==> src/rtl/cpu_simple_pkg.sv <==
// Shared constants for cpu_simple and its instruction-memory loader:
// IMEM geometry, default frame sync byte, and the loader state encoding.
package cpu_simple_pkg;

   localparam int IMEM_AW    = 4;
   localparam int IMEM_DW    = 8;
   localparam int IMEM_DEPTH = 1 << IMEM_AW;

   localparam logic [7:0] SYNC_BYTE_DEF = 8'hA5;

   typedef enum logic [2:0] {
      ST_HDR  = 3'd0,
      ST_LEN  = 3'd1,
      ST_DATA = 3'd2,
      ST_CSUM = 3'd3,
      ST_DONE = 3'd4,
      ST_ERR  = 3'd5
   } loader_state_e;

endpackage

==> src/rtl/cpu_simple_imem.sv <==
// Instruction register file: async clear, one synchronous write port and one
// combinational read port (a same-cycle read of a written word sees the old value).
module cpu_simple_imem
   import cpu_simple_pkg::*;
#(
   parameter int AW = IMEM_AW,
   parameter int DW = IMEM_DW
) (
   input  logic          clk,
   input  logic          rst,
   input  logic          we,
   input  logic [AW-1:0] waddr,
   input  logic [DW-1:0] wdata,
   input  logic [AW-1:0] raddr,
   output logic [DW-1:0] rdata
);

   localparam int DEPTH = 1 << AW;

   logic [DW-1:0] mem_q [DEPTH];
   logic [DW-1:0] mem_d [DEPTH];

   always_comb begin
      mem_d = mem_q;
      if (we) mem_d[waddr] = wdata;
   end

   always_ff @(posedge clk or negedge rst) begin
      if (!rst) begin
         for (int i = 0; i < DEPTH; i++) mem_q[i] <= '0;
      end else begin
         mem_q <= mem_d;
      end
   end

   assign rdata = mem_q[raddr];

endmodule

==> src/rtl/cpu_simple_imem_loader.sv <==
// Framed byte-stream loader for cpu_simple's IMEM; holds the CPU in reset until a
// frame passes its XOR checksum. Define CPU_SIMPLE_LOADER_TIMEOUT_EN for an in-frame idle timeout.
module cpu_simple_imem_loader
   import cpu_simple_pkg::*;
#(
   parameter int               ADDR_W    = IMEM_AW,
   parameter int               DATA_W    = IMEM_DW,
   parameter logic [DATA_W-1:0] SYNC_BYTE = DATA_W'(SYNC_BYTE_DEF),
   parameter int               TIMEOUT   = 64
) (
   input  logic              clk,
   input  logic              rst,
   input  logic              in_valid,
   input  logic [DATA_W-1:0] in_data,
   output logic              in_ready,
   input  logic              load_start,
   input  logic [ADDR_W-1:0] fetch_pc,
   output logic [DATA_W-1:0] fetch_inst,
   output logic              cpu_rst,
   output logic              load_done,
   output logic              load_err,
   output loader_state_e     dbg_state
);

   localparam int DEPTH = 1 << ADDR_W;

   // Handshake: a byte transfers on a rising clk where in_valid and in_ready are both 1;
   // in_ready depends only on the registered state, never on in_valid.
   loader_state_e     state_q, state_d;
   logic [ADDR_W:0]   len_q, len_d;
   logic [ADDR_W-1:0] ptr_q, ptr_d;
   logic [DATA_W-1:0] acc_q, acc_d;
   logic              xfer, len_ok, last_byte, mem_we;

   assign in_ready  = (state_q == ST_HDR) || (state_q == ST_LEN) ||
                      (state_q == ST_DATA) || (state_q == ST_CSUM);
   assign xfer      = in_valid & in_ready;
   assign len_ok    = (in_data != '0) && (32'(in_data) <= 32'(DEPTH));
   assign last_byte = ({1'b0, ptr_q} == (len_q - (ADDR_W+1)'(1)));

`ifdef CPU_SIMPLE_LOADER_TIMEOUT_EN
   localparam int TMO_W = $clog2(TIMEOUT + 1);
   logic [TMO_W-1:0] tmo_q, tmo_d;
`else
   // Timeout is compiled out; keep TIMEOUT referenced so both builds elaborate alike.
   if (TIMEOUT < 1) begin : g_timeout_unused
   end
`endif

   always_comb begin
      state_d = state_q;
      len_d   = len_q;
      ptr_d   = ptr_q;
      acc_d   = acc_q;
      mem_we  = 1'b0;
      case (state_q)
         ST_HDR: begin
            if (xfer && (in_data == SYNC_BYTE)) state_d = ST_LEN;
         end
         ST_LEN: begin
            if (xfer) begin
               if (len_ok) begin
                  len_d   = in_data[ADDR_W:0];
                  ptr_d   = '0;
                  acc_d   = '0;
                  state_d = ST_DATA;
               end else begin
                  state_d = ST_ERR;
               end
            end
         end
         ST_DATA: begin
            if (xfer) begin
               mem_we = 1'b1;
               acc_d  = acc_q ^ in_data;
               ptr_d  = ptr_q + ADDR_W'(1);
               if (last_byte) state_d = ST_CSUM;
            end
         end
         ST_CSUM: begin
            if (xfer) state_d = (in_data == acc_q) ? ST_DONE : ST_ERR;
         end
         ST_DONE, ST_ERR: begin
            if (load_start) state_d = ST_HDR;
         end
         default: state_d = ST_HDR;
      endcase
`ifdef CPU_SIMPLE_LOADER_TIMEOUT_EN
      // A transfer always clears the counter, so it wins over a same-cycle expiry.
      tmo_d = '0;
      if (((state_q == ST_LEN) || (state_q == ST_DATA) || (state_q == ST_CSUM)) && !xfer) begin
         if (tmo_q == TMO_W'(TIMEOUT - 1)) state_d = ST_ERR;
         else                              tmo_d   = tmo_q + TMO_W'(1);
      end
`endif
   end

   always_ff @(posedge clk or negedge rst) begin
      if (!rst) begin
         state_q <= ST_HDR;
         len_q   <= '0;
         ptr_q   <= '0;
         acc_q   <= '0;
`ifdef CPU_SIMPLE_LOADER_TIMEOUT_EN
         tmo_q   <= '0;
`endif
      end else begin
         state_q <= state_d;
         len_q   <= len_d;
         ptr_q   <= ptr_d;
         acc_q   <= acc_d;
`ifdef CPU_SIMPLE_LOADER_TIMEOUT_EN
         tmo_q   <= tmo_d;
`endif
      end
   end

   // Status outputs decode the state register directly, so they change only on clk or rst.
   assign load_done = (state_q == ST_DONE);
   assign load_err  = (state_q == ST_ERR);
   assign cpu_rst   = (state_q != ST_DONE);
   assign dbg_state = state_q;

   cpu_simple_imem #(
      .AW (ADDR_W),
      .DW (DATA_W)
   ) u_imem (
      .clk   (clk),
      .rst   (rst),
      .we    (mem_we),
      .waddr (ptr_q),
      .wdata (in_data),
      .raddr (fetch_pc),
      .rdata (fetch_inst)
   );

endmodule

==> config.mk <==
export PLATFORM = ihp-sg13g2
export DESIGN_NAME = cpu_simple_imem_loader
export DESIGN_NICKNAME = d
export VERILOG_FILES = /design/src/rtl/cpu_simple_pkg.sv /design/src/rtl/cpu_simple_imem.sv /design/src/rtl/cpu_simple_imem_loader.sv
export SDC_FILE = /design/constraint.sdc
export NUM_CORES = 1
export LEC_CHECK = 0
export BUFFER_PORTS_ARGS = -buffer_cell sg13g2_buf_2
export CAP_MARGIN = 20
export CORE_ASPECT_RATIO = 1.4
export CORE_MARGIN = 17
export CORE_UTILIZATION = 44
export DETAILED_ROUTE_END_ITERATION = 8
export GPL_ROUTABILITY_DRIVEN = 1
export GPL_TIMING_DRIVEN = 0
export SLEW_MARGIN = 40
export SYNTH_ARGS = -nofsm -noshare
export SYNTH_HDL_FRONTEND = slang
export SYNTH_SLANG_ARGS = --single-unit
==> constraint.sdc <==
create_clock -name clk -period 1.3 [get_ports clk]
set_input_delay 0.065 -clock clk [delete_from_list [all_inputs] [get_ports clk]]
set_output_delay 0.065 -clock clk [all_outputs]
set_load 0.02 [all_outputs]
==> results.txt, run 1 <==
Mux share of post-synthesis cell area = 29.7%
CP Launch Type = flop
Post-Syn Area per Cell = 26.0 sq um
All-Layer GR Usage = 8.11%
DRT antenna net count = 0
Crit end category = flop
Dpl hpwl = 19.2 mm
Yosys Warn Count = 1
Status = finished, violations left
Leakage = 1020 nW
Routed wire length = 25.8 mm
Worst EP arrival = 1510 ps
H-tree levels = 5
Clock insertion delay at the later pin of the skew report = 370 ps
Cell Area, Synth = 13400 sq um
Hold crit path type = in2reg
I/O Pins = 31
PwrDens = 872 nW/um^2
Final period util = 97.4%
Area of placed instances = 14100 sq um
DRC viols = 0
Final Power = 13.8 mW
XOR/XNOR share of the synthesized area = 1.19%
CTS Root Cell = buf_8
CP cell instances = nor2_2, and3_1, buf_8, nand2_2, nor4_2, buf_2, mux2_1
Vias in the first global route = 5190
Fmax = 0.790 GHz
Share of cells above drive strength 1 = 20.9%
CP peak stage delay = 230 ps
Vias post-DR = 4761
Top cells by count, synth = dfrbpq_1, mux2_1, mux4_1, buf_8
Inserted Diodes = 0
RSZ-0062 raised after global routing = no
VDD IR max = 12.0 mV
Top-count cell post-synth = dfrbpq_1
Longest Clk Path Bufs = 3
#FFs+latches synth = 148
Routability congestion estimate from global placement = 0.501
Drt via density = 7.12
Endpoints failing hold = 0
Largest area contributor in the netlist = dfrbpq_1
Worst-path maximum fanout = 8
CTS tree = done
Fin nets = 675
Setup ws final = 33.8 ps
Std cell rows = 54
Clock Sinks = 148
Largest family of logic cells by synthesized area = multiplexers
Distinct cell type count after synthesis = 34
Req. time, crit path = 1540 ps
Max-fanout violation count = 1
Maximum capacitance violations = 0
Drt pass-1 iters = 4
Die area = 43700 sq um
Largest net degree at the start of global routing = 17
Top post-synthesis cells by area = dfrbpq_1, mux2_1, mux4_1, buf_8, buf_4
Share of the synthesized area in the top cell type = 54.0%
Area grow syn2layout = 18.0%
WHS = 13.4 ps
IO Port Bufs = 26
Slew margin rel. = 80.6%
Core area = 30100 sq um
Worst-Margin Slew = 487 ps
Detailed Route Iter0 Violations = 253
Crit-path slowest cell = buf_2
Finish-stage setup viols = 0
Net Count, Synth = 533
Finished Cell Area = 15800 sq um
Die Span Y = 241 um
Routed len/inst = 38.6 um
First-pass GRT wire length = 39.7 mm
Sequential-to-total area share from yosys stat = 54.0%
Max-slew violations = 0
Simple-gate share of the synthesized area = 5.70%
Fin Clk Skew = 5.19 ps
Chip width = 182 um
Taps Inserted = 0
Minimum clock period after layout = 1270 ps
DP Worst Slack = -292 ps
Clock transition at the registers of the reported paths = 30 ps
Worst setup path class = reg2reg
Total global routing overflow = 0
Total CTS buffers = 49
Post-synthesis compound-gate area fraction = 2.13%
Predominant post-synthesis flop cell = dfrbpq_1
Syn Inst Count = 517
Initial antenna violation count = 0
Effective utilization at floorplan = 44.7%
Failing checks = max-fanout violations
==> repair_timing <==
item	CTS	global route
setup buffers	5	2
gates resized for setup	16	10
hold endpoints to repair	8	0
hold buffers	5	0
endpoints found under the setup margin	68	89
pin swaps	4	3
==> per-layer routing <==
metal / routed length [um] / share of wire [%] / up-vias / track usage (%)
Metal1: - / - / 2331 / -
Metal2: 14300 / 55 / 2362 / 20.8
Metal3: 11200 / 43 / 65 / 12.5
Metal4: 287 / 1.1 / 3 / 0.0718
Metal5: 6 / 0.023 / - / 0
==> where the power goes <==
part           total [mW]  internal [mW]  switching, mW
Clock                5.32           3.67           1.64
Combinational        1.54          0.822          0.718
Sequential           6.96           6.73          0.222
==> sequential cells by signal, indices dropped and copies added (netlist names) <==
name	flops
dbg_state	3
acc_q	8
u_imem.mem_q	128
len_q	5
ptr_q	4
==> worst max-delay path: cells and delay by family, from the launching register on <==
| family | cells | cell delay, ps |
|---|---|---|
| and+or+nand+nor | 4 | 410 |
| muxes | 1 | 210 |
| buffers and inverters | 2 | 320 |
| DFF | 1 | 200 |
==> cells by family (layout without fill, tap and decap cells) <==
logic type | Yosys count | count (layout)
buf+inv | 70 | 222
compound gates | 29 | 29
flops | 148 | 148
mux | 176 | 176
xor+xnor | 11 | 11
simple gates | 83 | 83
==> final cells by class <==
class / count / area [sq um]
clock buffers: 49 / 1500
repair buffers: 92 / 846
plain buffers: 54 / 880
fillers: 1538 / 14200
multi-input cells: 299 / 5220
clock inverters: 12 / 65.3
inverters: 15 / 83.5
flip-flops and latches: 148 / 7250
==> worst paths after layout <==
check | from | end | slack [ps] | cells after the start
worst max-delay path | dbg_state[0]$_DFFE_PN0P_ | u_imem.mem_q[120]$_DFFE_PN0P_ | 30 | 7
worst min-delay path | in_data[1] | u_imem.mem_q[49]$_DFFE_PN0P_ | 10 | 3
worst max register to register | dbg_state[0]$_DFFE_PN0P_ | u_imem.mem_q[120]$_DFFE_PN0P_ | 30 | 7
worst min register to register | u_imem.mem_q[31]$_DFFE_PN0P_ | u_imem.mem_q[31]$_DFFE_PN0P_ | 310 | 1
max in group asynchronous | rst | u_imem.mem_q[109]$_DFFE_PN0P_ | 650 | 4
min in group asynchronous | rst | u_imem.mem_q[6]$_DFFE_PN0P_ | 240 | 3
==> through the flow <==
stage / TNS [ps] / instances / util (%)
CTS: 0 / 668 / 52.6
global route: 0 / 669 / 52.7
global placement: -101060 / 543 / 45.5
finish: 0 / 669 / 52.7
floorplan: 0 / 517 / -
detailed placement: -5510 / 597 / 46.8
==> cell usage in the layout (no fill, tap or decap), drive strengths merged <==
cell           n
nor2          19
dlygate4sd3    5
buf          182
nor3           7
a22oi         10
a221oi         1
mux4          40
nor2b         13
xor2           5
inv           27
and3           1
nor4           6
and2           5
o21ai         16
or2            1
nand2b         8
mux2         136
dfrbpq       148
nand2         12
nand4          3
dlygate4sd2    8
a21oi          2
nand3          8
xnor2          6
Power figures use the tool's default switching activity.
==> inputs of run 2 (changes only) <==
--- a/config.mk
+++ b/config.mk
@@ -9,10 +9,12 @@
 export CAP_MARGIN = 20
 export CORE_ASPECT_RATIO = 1.4
 export CORE_MARGIN = 17
-export CORE_UTILIZATION = 44
+export CORE_UTILIZATION = 61
 export DETAILED_ROUTE_END_ITERATION = 8
 export GPL_ROUTABILITY_DRIVEN = 1
 export GPL_TIMING_DRIVEN = 0
+export PLACE_DENSITY = 0.82
+export SETUP_SLACK_MARGIN = 0.15
 export SLEW_MARGIN = 40
 export SYNTH_ARGS = -nofsm -noshare
 export SYNTH_HDL_FRONTEND = slang
==> results.txt, run 2 (synthesis results as in run 1) <==
Combinational group share of total power = 12.8% (+1.7 points)
Int Pwr = 11.4 mW (+1.3%)
Drt pass-1 iters = 5 (+1)
Worst setup path class = reg2reg
CTS tree = done
All-Layer GR Usage = 10.8% (+2.7 points)
Routed wire length = 28.3 mm (+9.4%)
Dpl cells = 597 (unchanged)
Reg2reg start = dbg_state[2]$_DFFE_PN0P_
Die Span Y = 210 um (-13%)
Setup ws final = -74.9 ps (-109 ps)
Top flop regs = u_imem.mem_q x128, acc_q x8, len_q x5
First-pass GRT wire length = 40.4 mm (+2.0%)
Req. time, crit path = 1550 ps (about the same)
Endpoints failing hold = 0 (unchanged)
Setup_tns = -837 ps (-837 ps)
Taps Inserted = 0 (unchanged)
I/O Pins = 31 (unchanged)
Commonest non-fill, non-tap cell in the layout = mux2_1
Sw frac = 19.5% (+0.77 points)
DP Worst Slack = -249 ps (+42.7 ps)
CP Launch Type = flop
R2R setup slack = -70 ps (-110 ps)
Max-slew violations = 0 (unchanged)
Minimum clock period after layout = 1370 ps (+109 ps)
Status = finished, violations left
Routability congestion estimate from global placement = 0.528 (+5.3%)
Worst-path maximum fanout = 8 (unchanged)
Fillers = 658 (-57%)
Chip width = 159 um (-12%)
Vias in the first global route = 5354 (+3.2%)
Leakage = 457 nW (-55%)
Total global routing overflow = 0 (unchanged)
Metal4 routed WL = 1.84 mm (+540%)
Hold EP = u_imem.mem_q[49]$_DFFE_PN0P_
Fmax = 0.727 GHz (-7.9%)
Effective utilization at floorplan = 63.3% (+19 points)
Initial antenna violation count = 0 (unchanged)
Clk pwr share = 37.7% (-0.8 points)
Vias post-DR = 5232 (+9.9%)
Maximum capacitance violations = 0 (unchanged)
Worst flop-to-flop path endpoint = u_imem.mem_q[105]$_DFFE_PN0P_
Total CTS buffers = 49 (unchanged)
CTS Root Cell = buf_8
Core area = 21200 sq um (-29%)
Metal3 WL = 10.9 mm (-3.0%)
Hold path depth = 3 (unchanged)
CP startpoint = dbg_state[2]$_DFFE_PN0P_
Worst-Margin Slew = 443 ps (-43.5 ps)
Routed len/inst = 39.8 um (+3.0%)
Clock Sinks = 148 (unchanged)
Clock insertion delay at the later pin of the skew report = 370 ps (about the same)
Slew margin rel. = 82.3% (+1.7 points)
Inserted Diodes = 0 (unchanged)
Most frequent cells in the layout = mux2_1, dfrbpq_1, buf_1, buf_8, mux4_1
Area grow syn2layout = 25.3%
Longest Clk Path Bufs = 3 (unchanged)
Fin Clk Skew = 6.34 ps (+1.15 ps)
FF+latch area = 7290 sq um (+0.53%)
Final period util = 106% (+8.4 points)
Largest net degree at the start of global routing = 17 (unchanged)
Die area = 33400 sq um (-24%)
Crit end category = flop
IO Port Bufs = 26 (unchanged)
Share of power burned in registers = 49.5% (-0.9 points)
Hold wc startpoint = in_data[1]
Dpl hpwl = 18.2 mm (-5.1%)
Std cell rows = 45 (-17%)
Switching power = 2.75 mW (+6.5%)
Area of the multi-input gates = 5290 sq um (+1.5%)
DRC viols = 0 (unchanged)
VDD IR max = 13.2 mV (+10%)
DRT antenna net count = 0 (unchanged)
H-tree levels = 5 (unchanged)
Detailed Route Iter0 Violations = 474 (+87%)
Failing checks = max-fanout violations, negative setup slack
Max-fanout violation count = 1 (unchanged)
Max reg flops = 128 (unchanged)
Fin nets = 716 (+6.1%)
Hold crit path type = in2reg
Most flops, register = u_imem.mem_q
R2R depth = 9 (+2)
Fin cells = 711 (+6.3%)
RSZ-0062 raised after global routing = yes
Wl on Metal2 = 15.5 mm (+8.3%)
Share of cells above drive strength 1 = 26.4% (+5.5 points)
Clock transition at the registers of the reported paths = 30 ps (about the same)
WHS = 14.6 ps (+1.25 ps)
PwrDens = 840 nW/um^2 (-3.7%)
Drt via density = 7.36 (+3.4%)
Finish-stage setup viols = 32 (+32)
Worst EP arrival = 1620 ps (+110 ps)
run 2: routing by layer:
metal,share of wire [%],GRT usage (%),vias to the layer above
Metal3,39,15.3,223
Metal1,-,-,2410
Metal4,6.5,0.874,7
Metal5,0.13,0,-
Metal2,55,28.9,2592
run 2: power groups by stage:
stage	clock network [mW]	logic, mW	registers (mW)
2_1_floorplan	0	1.14	6.96
3_3_place_gp	0	1.44	7.01
3_5_place_dp	0	1.54	7.01
4_1_cts	5.30	1.64	6.96
5_1_grt	5.52	1.93	7.02
6_report	5.33	1.81	6.99
run 2: stage by stage:
step	area [sq um]	power, mW	util, %
final	16800	14.1	79.3
after global placement	13700	8.45	64.4
after global routing	16800	14.5	79.3
after floorplan	13400	8.10	-
after detailed placement	14100	8.55	66.3
after CTS	16400	13.9	77.1
run 2: what timing repair did:
item,in CTS,in global routing
hold endpoints to repair,5,1
hold buffers,4,1
resized for setup,62,51
pin swaps,7,12
endpoints found under the setup margin,132,156
setup buffers,28,19
run 2: layout make-up:
cell class	count	area share, %
plain buffers	55	6.37
clock buffers	50	8.98
clock inverters	12	0.388
inverters	15	0.496
multi-input cells	299	31.4
flip-flops and latches	148	43.3
repair buffers	132	9.00
run 2: how the worst max path moves through the flow:
stage | to | cells after the start | slack [ps]
2_1_floorplan | u_imem.mem_q[16]$_DFFE_PN0P_ | 9 | 80
3_3_place_gp | u_imem.mem_q[84]$_DFFE_PN0P_ | 1 | -750
3_5_place_dp | fetch_inst[1] | 6 | -250
4_1_cts | u_imem.mem_q[125]$_DFFE_PN0P_ | 8 | 30
5_1_grt | u_imem.mem_q[105]$_DFFE_PN0P_ | 9 | -140
6_report | u_imem.mem_q[105]$_DFFE_PN0P_ | 9 | -70
run 2: worst max-delay path: stages, from the launching register on:
cell,delay [ps]
dfrbpq_2,200
buf_16,80
nor2_2,50
buf_2,80
nand3_1,70
buf_2,120
buf_1,120
nor4_2,190
buf_8,160
mux2_1,170
==> inputs of run 3 (changes only) <==
--- a/config.mk
+++ b/config.mk
@@ -9,11 +9,11 @@
 export CAP_MARGIN = 20
 export CORE_ASPECT_RATIO = 1.4
 export CORE_MARGIN = 17
-export CORE_UTILIZATION = 61
+export CORE_UTILIZATION = 65
 export DETAILED_ROUTE_END_ITERATION = 8
 export GPL_ROUTABILITY_DRIVEN = 1
 export GPL_TIMING_DRIVEN = 0
-export PLACE_DENSITY = 0.82
+export PLACE_DENSITY = 0.87
 export SETUP_SLACK_MARGIN = 0.15
 export SLEW_MARGIN = 40
 export SYNTH_ARGS = -nofsm -noshare
==> constraint.sdc (replaced) <==
create_clock -name clk -period 1.65 [get_ports clk]
set_input_delay 0.0825 -clock clk [delete_from_list [all_inputs] [get_ports clk]]
set_output_delay 0.0825 -clock clk [all_outputs]
set_load 0.02 [all_outputs]
==> results.txt, run 3 (synthesis results as in run 1) <==
Std cell rows = 44 (-2.2%)
Leakage = 427 nW (-6.5%)
CTS tree = done
Worst-Margin Slew = 471 ps (+28.3 ps)
Total global routing overflow = 0 (unchanged)
R2R depth = 6 (-3)
Slew margin rel. = 81.2% (-1.1 points)
CTS Root Cell = buf_8
Status = finished, violations left
DRT antenna net count = 0 (unchanged)
Endpoints failing hold = 0 (unchanged)
H-tree levels = 5 (unchanged)
Hold EP = u_imem.mem_q[127]$_DFFE_PN0P_
Total CTS buffers = 49 (unchanged)
CP Launch Type = flop
Dpl hpwl = 18.2 mm (+0.16%)
Clk pwr share = 38.3% (+0.6 points)
I/O Pins = 31 (unchanged)
Maximum capacitance violations = 0 (unchanged)
Chip width = 156 um (-2.5%)
FF+latch area = 7250 sq um (-0.57%)
Req. time, crit path = 1890 ps (+340 ps)
First-pass GRT wire length = 40.3 mm (-0.27%)
Worst EP arrival = 1670 ps (+50 ps)
Sw frac = 19.2% (-0.31 points)
Routing usage on Metal2 = 30.9% (+2.0 points)
All-Layer GR Usage = 11.5% (+0.72 points)
Vias in the first global route = 5111 (-4.5%)
Detailed Route Iter0 Violations = 367 (-23%)
WHS = 25.5 ps (+10.9 ps)
RSZ-0062 raised after global routing = no
Clock insertion delay at the later pin of the skew report = 370 ps (about the same)
Setup_tns = 0 ps (+837 ps)
Max-slew violations = 0 (unchanged)
Finish-stage setup viols = 0 (-100%)
Routed len/inst = 40.6 um (+2.0%)
Inserted Diodes = 0 (unchanged)
Reg2reg start = ptr_q[1]$_DFFE_PN0P_
Fin nets = 669 (-6.6%)
Combinational group share of total power = 11.6% (-1.2 points)
Share of power burned in registers = 50.1% (+0.6 points)
Most frequent cells in the layout = dfrbpq_1, mux2_1, buf_1, buf_8, buf_2
Fillers = 650 (-1.2%)
Core area = 20100 sq um (-5.2%)
Crit end category = flop
Dpl cells = 598 (+0.17%)
GR Util Metal3 = 15.6% (+0.36 points)
Hold path depth = 3 (unchanged)
Hold wc startpoint = in_data[7]
Worst flop-to-flop path endpoint = u_imem.mem_q[42]$_DFFE_PN0P_
Metal4 Use GR = 1.39% (+0.52 points)
Fin Clk Skew = 11.0 ps (+4.71 ps)
CP startpoint = ptr_q[1]$_DFFE_PN0P_
Max reg flops = 128 (unchanged)
Vias post-DR = 5039 (-3.7%)
Switching power = 2.10 mW (-24%)
Effective utilization at floorplan = 66.8% (+3.5 points)
Failing checks = max-fanout violations
Final period util = 86.8% (-19 points)
Worst setup path class = reg2reg
Clock Sinks = 148 (unchanged)
Share of cells above drive strength 1 = 20.5% (-5.9 points)
R2R setup slack = 220 ps (+290 ps)
DRC viols = 0 (unchanged)
IO Port Bufs = 26 (unchanged)
Largest net degree at the start of global routing = 17 (unchanged)
Clock transition at the registers of the reported paths = 30 ps (about the same)
Post-CTS Setup Inserts = 0 (-100%)
Area of the multi-input gates = 5230 sq um (-1.2%)
Int Pwr = 8.86 mW (-22%)
Minimum clock period after layout = 1430 ps (+57.3 ps)
Routability congestion estimate from global placement = 0.518 (-1.8%)
Most Crowded Layer GR = Metal2
Routed wire length = 26.9 mm (-4.9%)
Max-fanout violation count = 1 (unchanged)
Fmax = 0.698 GHz (-4.0%)
Longest Clk Path Bufs = 3 (unchanged)
Taps Inserted = 0 (unchanged)
Top flop regs = u_imem.mem_q x128, acc_q x8, len_q x5
Die area = 31700 sq um (-5.0%)
Drt pass-1 iters = 4 (-1)
Die Span Y = 204 um (-2.6%)
PwrDens = 696 nW/um^2 (-17%)
Most flops, register = u_imem.mem_q
Worst-path maximum fanout = 8 (unchanged)
Drt via density = 7.60 (+3.3%)
Area grow syn2layout = 17.2%
VDD IR max = 7.48 mV (-43%)
Hold crit path type = in2reg
Fin cells = 663 (-6.8%)
Commonest non-fill, non-tap cell in the layout = dfrbpq_1
Initial antenna violation count = 0 (unchanged)
## run 3: worst max-delay path by stage
stage	cells past startpoint	endpoint	slack [ps]
after global placement	1	u_imem.mem_q[84]$_DFFE_PN0P_	-360
after detailed placement	6	fetch_inst[4]	120
final	6	u_imem.mem_q[42]$_DFFE_PN0P_	220
after CTS	10	ptr_q[2]$_DFFE_PN0P_	170
after global routing	9	u_imem.mem_q[57]$_DFFE_PN0P_	160
after floorplan	9	u_imem.mem_q[16]$_DFFE_PN0P_	380
## run 3: routing by layer
layer | up-vias | wire, um
Metal1 | 2314 | -
Metal2 | 2491 | 14800
Metal3 | 232 | 10200
Metal4 | 2 | 1890
Metal5 | - | 1
## run 3: power by group through the flow
stage	Clock, mW	Sequential, mW	Combinational (mW)
final	4.20	5.49	1.27
after global routing	4.36	5.51	1.35
after CTS	4.19	5.48	1.25
after detailed placement	0	5.52	1.21
after global placement	0	5.51	1.12
after floorplan	0	5.48	0.899
## run 3: metrics by stage
stage	cell area (sq um)	utilization (%)	total power [mW]	setup slack, ps
finish	15800	78.3	11.0	218
CTS	15700	78.1	10.9	170
floorplan	13400	-	6.38	382
global route	15800	78.3	11.2	159
detailed placement	14100	69.9	6.73	121
global placement	13700	68.0	6.63	-364
## run 3: worst max-delay path, cell delays in order (launching register included)
cell and delay, ps:
dfrbpq_1 190, buf_8 80, buf_1 190, nand2_1 230, nor4_2 200, buf_4 210
mux2_1 210
## run 3: repair_timing
action	4_1_cts	5_1_grt
resized for setup	3	8
hold buffers	4	0
endpoints found under the hold margin	6	0
setup endpoints to repair	6	35
## run 3: area by class of cell
| cell class | count | area share (%) |
|---|---|---|
| repair buffers | 85 | 4.53 |
| inverters | 15 | 0.530 |
| plain buffers | 55 | 5.76 |
| flip-flops and latches | 148 | 46.0 |
| clock buffers | 49 | 9.55 |
| clock inverters | 12 | 0.415 |
| multi-input cells | 299 | 33.2 |
